File: config.mk
export PLATFORM = asap7
export DESIGN_NAME = cia_timer_gen
export DESIGN_NICKNAME = d
export VERILOG_FILES = /design/src/rtl/cia_timer_gen_pkg.sv /design/src/rtl/cia_timer_gen_pipe.sv /design/src/rtl/cia_timer_gen.sv
export SDC_FILE = /design/constraint.sdc
export NUM_CORES = 1
export LEC_CHECK = 0
export BUFFER_PORTS_ARGS = -buffer_cell BUFx4_ASAP7_75t_R
export CELL_PAD_IN_SITES_DETAIL_PLACEMENT = 1
export CELL_PAD_IN_SITES_GLOBAL_PLACEMENT = 2
export CORE_MARGIN = 1
export CORE_UTILIZATION = 34
export CORNER = BC
export DETAILED_ROUTE_END_ITERATION = 7
export PLACE_DENSITY = 0.79
export SETUP_SLACK_MARGIN = 30.0
export SYNTH_ARGS = -nofsm -noshare
export SYNTH_HDL_FRONTEND = slang
export SYNTH_SLANG_ARGS = --single-unit
File: constraint.sdc
# times in ps, capacitances in fF
create_clock -name clk -period 260 [get_ports clk]
set_clock_uncertainty 5 [all_clocks]
set_input_delay 65 -clock clk [delete_from_list [all_inputs] [get_ports clk]]
set_output_delay 65 -clock clk [all_outputs]
set_load 1 [all_outputs]
File: src/rtl/cia_timer_gen_pkg.sv
// Shared types and constants for the generalised CIA interval timer.
package cia;

    typedef enum logic [1:0] {
        TSRC_PHI2     = 2'd0,
        TSRC_CNT      = 2'd1,
        TSRC_CASC     = 2'd2,
        TSRC_CASC_CNT = 2'd3
    } tsrc_t;

    typedef struct packed {
        logic  start;
        logic  runmode;
        logic  outmode;
        logic  force_load;
        tsrc_t src;
    } timer_ctrl_t;

    localparam int TIMER_DELAY_6526 = 2;

endpackage

File: src/rtl/cia_timer_gen_pipe.sv
// Tick-enabled delay line between count qualification and the effective decrement.
module cia_timer_pipe #(
    parameter int DELAY = 2
) (
    input  logic clk,
    input  logic rst,
    input  logic en,
    input  logic flush,
    input  logic din,
    output logic dout
);

    generate
        if (DELAY == 0) begin : g_bypass
            assign dout = din;
        end else begin : g_shift
            logic [DELAY-1:0] stages;

            // NOTE: state registers use <= so every stage samples the pre-edge value of its neighbour.
            always_ff @(posedge clk) begin
                if (rst) begin
                    stages <= '0;
                end else if (en) begin
                    stages <= flush ? '0 : ((stages << 1) | DELAY'(din));
                end
            end

            assign dout = stages[DELAY-1];
        end
    endgenerate

endmodule

File: src/rtl/cia_timer_gen.sv
// One CIA-style interval timer: byte-writable latch, down-counter, selectable source,
// one-shot/continuous run and pulse/toggle PB output. Instances chain via casc_i/underflow_o.
module cia_timer_gen
    import cia::*;
#(
    parameter int WIDTH = 16,
    parameter int DELAY = TIMER_DELAY_6526,
    localparam int BYTES = WIDTH / 8
) (
    input  logic             clk,
    input  logic             rst,
    input  logic             tick,
    input  logic [BYTES-1:0] latch_we,
    input  logic [WIDTH-1:0] latch_wdata,
    input  logic             start,
    input  logic             runmode,
    input  logic             outmode,
    input  logic             force_load,
    input  logic [1:0]       src,
    input  logic             cnt_i,
    input  logic             casc_i,
    output logic [WIDTH-1:0] count_o,
    output logic [WIDTH-1:0] latch_o,
    output logic             underflow_o,
    output logic             pb_o,
    output logic             start_clr_o
);

    timer_ctrl_t      ctrl;
    logic [WIDTH-1:0] count_q;
    logic [WIDTH-1:0] latch_q;
    logic [WIDTH-1:0] latch_next;
    logic             cnt_prev;
    logic             start_prev;
    logic             toggle;
    logic             q;
    logic             d;
    logic             uf_now;
    logic             pipe_flush;

    assign ctrl = '{start: start, runmode: runmode, outmode: outmode,
                    force_load: force_load, src: tsrc_t'(src)};

    // NOTE: each always_comb output is given a default first so no path can infer a latch.
    always_comb begin
        latch_next = latch_q;
        for (int i = 0; i < BYTES; i++) begin
            if (latch_we[i]) latch_next[8*i +: 8] = latch_wdata[8*i +: 8];
        end
    end

    always_comb begin
        q = 1'b0;
        case (ctrl.src)
            TSRC_PHI2:     q = ctrl.start;
            TSRC_CNT:      q = ctrl.start & cnt_i & ~cnt_prev;
            TSRC_CASC:     q = ctrl.start & casc_i;
            TSRC_CASC_CNT: q = ctrl.start & casc_i & cnt_i;
            default:       q = 1'b0;
        endcase
    end

    cia_timer_pipe #(.DELAY(DELAY)) u_pipe (
        .clk   (clk),
        .rst   (rst),
        .en    (tick),
        .flush (pipe_flush),
        .din   (q),
        .dout  (d)
    );

    assign uf_now     = d & (count_q == '0) & ~ctrl.force_load;
    assign pipe_flush = ctrl.force_load | (uf_now & ctrl.runmode);

    always_ff @(posedge clk) begin
        if (rst) begin
            count_q     <= '1;
            latch_q     <= '1;
            cnt_prev    <= 1'b0;
            start_prev  <= 1'b0;
            toggle      <= 1'b0;
            underflow_o <= 1'b0;
            start_clr_o <= 1'b0;
        end else begin
            latch_q <= latch_next;
            // Reloads take latch_q, i.e. the value before any write landing on the same edge.
            if (tick && ctrl.force_load) begin
                count_q <= latch_q;
            end else if (tick && d) begin
                count_q <= (count_q == '0) ? latch_q : count_q - WIDTH'(1);
            end else if (latch_we[BYTES-1] && !ctrl.start) begin
                count_q <= latch_next;
            end

            if (tick) begin
                cnt_prev    <= cnt_i;
                start_prev  <= ctrl.start;
                underflow_o <= uf_now;
                start_clr_o <= uf_now & ctrl.runmode;
                if (ctrl.start && !start_prev) toggle <= 1'b1;
                else if (uf_now)               toggle <= ~toggle;
            end
        end
    end

    assign count_o = count_q;
    assign latch_o = latch_q;
    assign pb_o    = ctrl.outmode ? toggle : underflow_o;

endmodule
==> impl_metrics.toml, run 1 <==
[detailed_routing]
firstDrtPassIters = 4
wl_per_cell_um = 2.061
drc = 0
drt_iter0_drc = 55
num_vias = 2936
wirelength_um = 884
final_antenna_net_count = 0
via_per_inst = 6.844

[global_route]
grt_max_degree = 35
grt_pass1_vias = 2928
grt_usage = 0.07270
use_m3 = 0.1407
grt_pass1_wl_um = 1399
grt_busiest_layer = "M2"
overflow = 0
m2_usage = 0.1734
use_m4 = 0.02352

[hold_path]
min_path_type = "in -> reg"

[synth]
syn_avg_cell_area_um2 = 0.1209
netlist_area_um2 = 35.68
synth_nets = 324
ys_ff_latch = 39
ys_seq_area_frac = 0.3188
yosysUniqueCellTypes = 30
synthCells = 295
yosysWarnings = 1

[outcome]
outcome = "completed"

[finish]
final_core_util = 0.4324
drive_gt1_frac = 0.3915
nets = 384
stdcell_count = 429
syn_to_final_growth_pct = 23.58
n_antenna_cell = 0

[floorplanning]
rows = 37
die_h_um = 12.24
start_util = 0.3499
core_area_um2 = 102.0
design.die.area_um2 = 149.9
die_w_um = 12.24
ios = 64

[critical_path]
r2r_cells = 5
worstSetupPathType = "reg -> reg"
critPathLaunch = "count_o[5]$_SDFFE_PP1P_"
timing.rr.end = "toggle$_SDFFE_PP0P_"
crit_required_ps = 288
reg2reg_from = "count_o[5]$_SDFFE_PP1P_"
worstPathMaxFanout = 9
start_kind = "flop"
crit_arrival_ps = 247
critPathCaptureType = "flop"
r2r_setup_slack_ps = 41
crit_end = "toggle$_SDFFE_PP0P_"

[timing]
slew_viol_final = 0
timing.final.crit_share = 0.8417
slew_headroom = 0.7221
finalWorstPathRequiredPeriod_ps = 218.8
hold_violations = 0
fmax_ghz = 4.569
setup_tns_ps = 0
finalSetupViolCount = 0
worstMarginPinSlew_ps = 88.92
rsz0062_at_grt = "no"
holdWs_ps = 37.99

[place]
portBuffers = 63
hpwlAfterDp_um = 638.2
routabilityCongestion = 0.5271
placedCellCount = 422

[power]
peakVddDrop_mv = 4.350
power_density_mw_per_mm2 = 12430
p_leak_nw = 28.60

[cts]
cts_hold_buf = 0
numClockSinks = 39
cts_root_buffer = "BUFx2"
cts_setup_buffers = 0
cts_htree_levels = 2
cts_resized = 0
cts_buffers = 5
ctsLongestPathBuffers = 2
tritoncts = "built"
clkSlewWorstSetupHoldPaths_ps = 28
clk_latency_ps = 40

[run]
drv_cap = 0
## worst max-delay path, stage by stage, from the launching register on
cell and delay, ps:
DFFHQNx1 56, AND3x2 37, AND4x2 45, AND3x1 29
XNOR2x2 24, OA21x2 15
## worst min-delay path by stage
stage / start / end / cells after the start
3_5_place_dp: u_pipe.g_shift.stages[0]$_SDFFE_PP0P_ / u_pipe.g_shift.stages[1]$_SDFFE_PP0P_ / 2
5_1_grt: runmode / start_clr_o$_SDFFE_PP0P_ / 3
4_1_cts: runmode / start_clr_o$_SDFFE_PP0P_ / 3
6_report: runmode / start_clr_o$_SDFFE_PP0P_ / 3
3_3_place_gp: u_pipe.g_shift.stages[0]$_SDFFE_PP0P_ / u_pipe.g_shift.stages[1]$_SDFFE_PP0P_ / 2
2_1_floorplan: u_pipe.g_shift.stages[0]$_SDFFE_PP0P_ / u_pipe.g_shift.stages[1]$_SDFFE_PP0P_ / 2
## cell type report
class / count / area [um^2]
Fill cell: 700 / 57.87
Timing Repair Buffer: 68 / 6.926
Sequential cell: 39 / 11.37
Tap cell: 74 / 2.158
Inverter: 39 / 1.706
Clock buffer: 7 / 0.7144
Multi-Input combinational cell: 202 / 21.21
## metal layers
layer	up-vias	routed length, um
M7	-	0
M6	0	0
M5	0	22
M4	36	74
M3	150	403
M2	1612	383
M1	1138	-
## synth_stat cells (all sizes together)
| cell | number | share of area |
|---|---|---|
| XNOR2 | 8 | 0.036 |
| AO21 | 33 | 0.081 |
| OAI21 | 4 | 0.013 |
| OA21 | 13 | 0.037 |
| NAND2 | 16 | 0.039 |
| BUF | 15 | 0.039 |
| AND5 | 4 | 0.023 |
| OR3 | 10 | 0.025 |
| AOI21 | 5 | 0.016 |
| AOI211 | 5 | 0.025 |
| AOI22 | 1 | 0.0041 |
| OR4 | 1 | 0.0029 |
| NAND3 | 2 | 0.0090 |
| NOR2 | 22 | 0.054 |
| AO221 | 16 | 0.065 |
| OR2 | 20 | 0.049 |
| AND3 | 16 | 0.040 |
| AND2 | 10 | 0.026 |
| INV | 39 | 0.048 |
| DFFHQN | 39 | 0.32 |
| AND4 | 8 | 0.023 |
| OA211 | 8 | 0.026 |
## report_power, final
group	internal (mW)	switching [mW]	leakage, nW
Clock	0.0614	0.0794	0.533
Combinational	0.0846	0.0593	22.5
Sequential	0.243	0.0200	5.52
Total	0.389	0.159	28.6
## state kept, by name (all words and copies together) (netlist names)
signal,cells
start_prev,1
underflow_o,1
toggle,1
cnt_prev,1
count_o,16
u_pipe.g_shift.stages,2
start_clr_o,1
latch_o,16
## metrics by stage
stage | power [mW] | worst slack (ps) | cell area, um^2
after floorplan | 0.3630 | 58.00 | 35.68
after global placement | 0.4162 | 41.22 | 43.38
after detailed placement | 0.4167 | 40.45 | 43.38
after CTS | 0.5505 | 42.30 | 44.09
after global routing | 0.5641 | 36.93 | 44.09
final | 0.5480 | 41.16 | 44.09
## logic make-up (layout without fill, tap and decap cells)
kind of cell           after synthesis  after routing  share of synthesized area
flip-flops                          39             39                     0.3188
buffers and inverters               54            114                    0.08664
AO/OA/AOI/OAI                       85             85                     0.2681
XOR/XNOR                             8              8                    0.03596
AND/OR/NAND/NOR                    109            109                     0.2906
## cell usage in the layout (no fill, tap or decap), drive strengths merged
cell type | netlist | final
AND2 | 10 | 10
OR2 | 20 | 20
NAND3 | 2 | 2
OA21 | 13 | 13
OA211 | 8 | 8
AND5 | 4 | 4
AO21 | 33 | 33
OR4 | 1 | 1
DFFHQN | 39 | 39
AND4 | 8 | 8
AO221 | 16 | 16
OAI21 | 4 | 4
XNOR2 | 8 | 8
AND3 | 16 | 16
AOI22 | 1 | 1
BUF | 15 | 75
NAND2 | 16 | 16
AOI21 | 5 | 5
OR3 | 10 | 10
INV | 39 | 39
AOI211 | 5 | 5
NOR2 | 22 | 22
Power figures use the tool's default switching activity.
==> run 2, diff against run 1 <==
--- a/config.mk
+++ b/config.mk
@@ -9,10 +9,10 @@
 export CELL_PAD_IN_SITES_DETAIL_PLACEMENT = 1
 export CELL_PAD_IN_SITES_GLOBAL_PLACEMENT = 2
 export CORE_MARGIN = 1
-export CORE_UTILIZATION = 34
+export CORE_UTILIZATION = 31
 export CORNER = BC
 export DETAILED_ROUTE_END_ITERATION = 7
-export PLACE_DENSITY = 0.79
+export PLACE_DENSITY = 0.76
 export SETUP_SLACK_MARGIN = 30.0
 export SYNTH_ARGS = -nofsm -noshare
 export SYNTH_HDL_FRONTEND = slang
==> constraint.sdc (replaced) <==
# times in ps, capacitances in fF
create_clock -name clk -period 190 [get_ports clk]
set_clock_uncertainty 5 [all_clocks]
set_input_delay 47.5 -clock clk [delete_from_list [all_inputs] [get_ports clk]]
set_output_delay 47.5 -clock clk [all_outputs]
set_load 1 [all_outputs]
==> run 2 against run 1 <==
Utilization is 4.6 points higher. Critical path depth rose by 1. Clock power increased by 28%. Global-route usage is 0.32 points higher. Sequential cell count unchanged. Clock-buffer cell count is the same. Fmax grew 19%. Largest power group unchanged. Worst hold slack worse by 19 ps. Register-to-register slack worse by 35 ps. Cell area up 22%. Largest cell class unchanged.
==> impl_metrics.toml, run 2 (synthesis results as in run 1) <==
[outcome]
outcome = "completed"

[finish]
mostFrequentLayoutCells = "BUFx3 (77), DFFHQNx1 (38), BUFx4 (33)"
finalInstanceArea_um2 = 53.84
nets = 464
drive_gt1_frac = 0.5609
fillerInstances = 785
final_core_util = 0.4782
syn_to_final_growth_pct = 50.92
n_antenna_cell = 0
stdcell_count = 513
final_common_cell = "BUFx3"

[floorplanning]
die_h_um = 12.73
start_util = 0.3169
ios = 64
core_area_um2 = 112.6
rows = 39
design.die.area_um2 = 162.0
die_w_um = 12.73

[place]
place_area_um2 = 46.01
portBuffers = 63
placedCellCount = 450
hpwlAfterDp_um = 706.7
routabilityCongestion = 0.5397

[detailed_routing]
drt_iter0_drc = 60
num_vias = 3258
firstDrtPassIters = 4
via_per_inst = 6.351
wl_per_cell_um = 1.965
wirelength_um = 1008
drc = 0
final_antenna_net_count = 0

[power]
internal_power_uw = 583.7
power_uw = 821.2
clkPwrFrac = 0.220
p_leak_nw = 39.09
peakVddDrop_mv = 4.220
power.switching_uw = 237.4
p_comb_frac = 0.355
power_density_mw_per_mm2 = 15250
swShare = 0.2891
seq_power_share = 0.426

[timing]
fmax_ghz = 5.444
setup_tns_ps = 0
timing.final.crit_share = 0.9667
finalSetupViolCount = 0
rsz0062_at_grt = "yes"
slew_viol_final = 0
finalWorstPathRequiredPeriod_ps = 183.7
hold_violations = 0
worstMarginPinSlew_ps = 56.99
slew_headroom = 0.8219

[cts]
cts_hold_buf = 0
cts_htree_levels = 2
cts_root_buffer = "BUFx4"
cts_buffers = 5
numClockSinks = 39
clk_latency_ps = 42
tritoncts = "built"
ctsLongestPathBuffers = 2
clkSlewWorstSetupHoldPaths_ps = 17

[critical_path]
start_kind = "flop"
critPathCaptureType = "flop"
worstPathMaxFanout = 5
crit_required_ps = 225
crit_arrival_ps = 219
worstSetupPathType = "reg -> reg"

[global_route]
grt_max_degree = 35
grt_pass1_wl_um = 1592
grt_usage = 0.07585
grt_pass1_vias = 3331
overflow = 0

[run]
drv_cap = 0

[hold_path]
min_path_type = "in -> reg"
-- run 2: cell count changes in the layout (fill, tap and decap cells not counted), sizes merged --
cell  before  now
BUF       75  155
-- run 2: critical path: stages (launching register included) --
cell      delay, ps
DFFHQNx1         44
AND5x2           32
AND4x2           34
BUFx6f           18
NAND2x1           6
AO221x1          21
AO221x1          20
-- run 2: path summary, 6_finish.rpt --
check / startpoint / end / cells past startpoint / slack (ps)
min reg2reg: u_pipe.g_shift.stages[0]$_SDFFE_PP0P_ / u_pipe.g_shift.stages[1]$_SDFFE_PP0P_ / 2 / 41
min: runmode / start_clr_o$_SDFFE_PP0P_ / 3 / 19
max: count_o[8]$_SDFFE_PP1P_ / count_o[2]$_SDFFE_PP1P_ / 6 / 6
max reg2reg: count_o[8]$_SDFFE_PP1P_ / count_o[2]$_SDFFE_PP1P_ / 6 / 6
-- run 2: area by class of cell --
class,count,area (um^2),area share
clock buffer,7,0.6561,0.01219
inverter,39,2.070,0.03845
multi-input combinational,202,22.15,0.4113
sequential,39,11.39,0.2115
tap,78,2.274,0.04224
timing repair buffer,148,15.31,0.2843
-- run 2: timing repair --
item / 4_1_cts / 5_1_grt
cloned: 1 / 0
gates resized for setup: 82 / 9
setup buffers: 45 / 10
pin swaps: 10 / 3
endpoints found under the setup margin: 56 / 56
-- run 2: power groups by stage --
stage          clock (mW)  sequential, mW  combinational, mW
3_5_place_dp            0           0.365              0.224
5_1_grt             0.191           0.351              0.304
6_report            0.180           0.350              0.291
2_1_floorplan           0           0.370              0.129
4_1_cts             0.181           0.350              0.281
3_3_place_gp            0           0.365              0.224
-- run 2: routing by layer --
layer  routed length (um)  vias to the layer above  GRT usage
M1                      -                     1298          -
M2                    404                     1745     0.1711
M3                    484                      173     0.1547
M4                     84                       42    0.02246
M5                     34                        0    0.02042
M6                      0                        0          0
M7                      0                        -          0
-- run 2: per-stage QoR --
| stage | setup WS [ps] | hold WS (ps) |
|---|---|---|
| CTS | 7.316 | 18.27 |
| global placement | 5.287 | 39.83 |
| finish | 6.323 | 18.72 |
| floorplan | -2.217 | 38.33 |
| detailed placement | 1.809 | 39.93 |
| global route | 2.892 | 18.01 |
==> run 3, diff against run 2 <==
--- a/config.mk
+++ b/config.mk
@@ -12,6 +12,7 @@
 export CORE_UTILIZATION = 31
 export CORNER = BC
 export DETAILED_ROUTE_END_ITERATION = 7
+export MAX_ROUTING_LAYER = M5
 export PLACE_DENSITY = 0.76
 export SETUP_SLACK_MARGIN = 30.0
 export SYNTH_ARGS = -nofsm -noshare
==> constraint.sdc (replaced) <==
# times in ps, capacitances in fF
create_clock -name clk -period 190 [get_ports clk]
set_clock_uncertainty 5 [all_clocks]
set_input_delay 19 -clock clk [delete_from_list [all_inputs] [get_ports clk]]
set_output_delay 19 -clock clk [all_outputs]
set_load 1 [all_outputs]
==> run 3 against run 2 <==
Clock power increased by 26%. Die area is the same. Critical path depth did not move. Clock-buffer cell count is 1 lower. Final cell count decreased by 8.0%. Power shrank 0.56%. Sequential cell count is the same. Fmax shrank 1.4%. Cell area fell by 10%. Critical endpoint unchanged. Highest routed layer unchanged.
==> impl_metrics.toml, run 3 (synthesis results as in run 1) <==
[finish]
fillerInstances = 739
n_antenna_cell = 0
finalInstanceArea_um2 = 48.36
nets = 422
drive_gt1_frac = 0.4772
final_common_cell = "BUFx4"
syn_to_final_growth_pct = 35.55
mostFrequentLayoutCells = "BUFx4 (66), DFFHQNx1 (38), BUFx3 (33)"
final_core_util = 0.4296

[timing]
worstMarginPinSlew_ps = 55.95
slew_viol_final = 0
rsz0062_at_grt = "yes"
timing.final.crit_share = 0.9800
finalWorstPathRequiredPeriod_ps = 186.2
finalSetupViolCount = 0
hold_violations = 0
slew_headroom = 0.8252
fmax_ghz = 5.371

[global_route]
grt_usage = 0.09084
grt_pass1_vias = 3042
grt_pass1_wl_um = 1463
overflow = 0
grt_max_degree = 35

[critical_path]
cp_common_cell = "AO221x1"
worstSetupPathType = "reg -> reg"
start_kind = "flop"
r2r_setup_slack_ps = 4
critPathMaxStageDelay_ps = 43
critPathCaptureType = "flop"
slowest_stage = "DFFHQNx1"
crit_required_ps = 227
crit_path_cell_trace = "AND5x2 -> AND4x2 -> BUFx6f -> NAND2x1 -> AO221x1 -> AO221x1"
worstPathMaxFanout = 5
crit_arrival_ps = 223

[cts]
tritoncts = "built"
cts_htree_levels = 2
ctsLongestPathBuffers = 2
numClockSinks = 39
cts_root_buffer = "BUFx4"
clkSlewWorstSetupHoldPaths_ps = 21
clk_latency_ps = 43
cts_buffers = 5

[power]
seq_power_share = 0.433
p_comb_frac = 0.291
internal_power_uw = 578.9
power_density_mw_per_mm2 = 16890
power_uw = 816.6
power.switching_uw = 237.6
swShare = 0.2910
clkPwrFrac = 0.277
peakVddDrop_mv = 4.679
p_leak_nw = 32.75

[detailed_routing]
num_vias = 3018
wl_per_cell_um = 1.964
wirelength_um = 927
final_antenna_net_count = 0
drt_iter0_drc = 101
wl_m2_um = 410
drc = 0
dr_wl_m3_um = 439
firstDrtPassIters = 2
route.m4.wl_um = 45
via_per_inst = 6.394

[place]
routabilityCongestion = 0.5921
hpwlAfterDp_um = 696.3
place_area_um2 = 45.61
portBuffers = 63

[floorplanning]
ios = 64
core_area_um2 = 112.6
die_h_um = 12.73
rows = 39
design.die.area_um2 = 162.0
die_w_um = 12.73
start_util = 0.3169

[run]
drv_cap = 0

[outcome]
outcome = "completed"

[hold_path]
min_path_type = "in -> reg"
-- run 3: cell count changes in the layout (fill, tap and decap cells not counted), moves of 7 or more --
| cell | before | now |
|---|---|---|
| BUFx3 | 77 | 33 |
| BUFx4f | 19 | 3 |
| BUFx4 | 33 | 66 |
| BUFx6f | 24 | 5 |
| INVx1 | 23 | 32 |
| INVx3 | 9 | 2 |
-- run 3: timing repair --
item / in CTS / in global routing
setup endpoints to repair: 24 / 27
setup buffers: 6 / 6
pin swaps: 7 / 2
gates resized for setup: 11 / 9
hold endpoints to repair: 4 / 0
gates cloned: 1 / 0
hold buffers: 3 / 0
-- run 3: cell type report --
type / instances / area (um^2) / area share
Clock buffer: 6 / 0.7436 / 0.01538
Clock inverter: 2 / 0.1750 / 0.003618
Inverter: 39 / 1.852 / 0.03829
Multi-Input combinational cell: 202 / 21.45 / 0.4435
Sequential cell: 39 / 11.39 / 0.2355
Tap cell: 78 / 2.274 / 0.04703
Timing Repair Buffer: 106 / 10.48 / 0.2168
-- run 3: critical path: cells and delay by family (launching register included) --
family	cells	cell delay, ps
AO/OA/AOI/OAI	2	44
buffers and inverters	1	18
flip-flops	1	43
AND/OR/NAND/NOR	3	73
-- run 3: power by group through the flow --
stage	Sequential, mW	Combinational (mW)	Clock [mW]
2_1_floorplan	0.370	0.127	0
3_3_place_gp	0.365	0.223	0
3_5_place_dp	0.365	0.223	0
4_1_cts	0.354	0.232	0.228
5_1_grt	0.355	0.249	0.238
6_report	0.353	0.237	0.226
-- run 3: path summary, 6_finish.rpt --
path / startpoint / depth (start not counted) / endpoint
setup / recovery: count_o[8]$_SDFFE_PP1P_ / 6 / count_o[2]$_SDFFE_PP1P_
hold / removal: rst / 2 / u_pipe.g_shift.stages[1]$_SDFFE_PP0P_
setup reg to reg: count_o[8]$_SDFFE_PP1P_ / 6 / count_o[2]$_SDFFE_PP1P_
hold reg to reg: u_pipe.g_shift.stages[0]$_SDFFE_PP0P_ / 2 / u_pipe.g_shift.stages[1]$_SDFFE_PP0P_
-- run 3: layer usage --
metal,part of all wire,GRT usage,up-vias
M5,0.035,0.01942,0
M4,0.049,0.01709,45
M7,0,-,-
M1,-,-,1215
M2,0.44,0.1644,1633
M3,0.47,0.1383,125
M6,0,-,0
-- run 3: metrics by stage --
| step | instances | hold slack [ps] | setup TNS [ps] | setup slack [ps] |
|---|---|---|---|---|
| after floorplan | 295 | 16.96 | -4.083 | -2.353 |
| after CTS | 466 | 0.1948 | 0 | 6.929 |
| after global routing | 472 | 0.3564 | 0 | 0.8438 |
| after global placement | 448 | 37.21 | 0 | 5.196 |
| after detailed placement | 448 | 37.23 | 0 | 2.034 |
| final | 472 | 0.6775 | 0 | 3.808 |
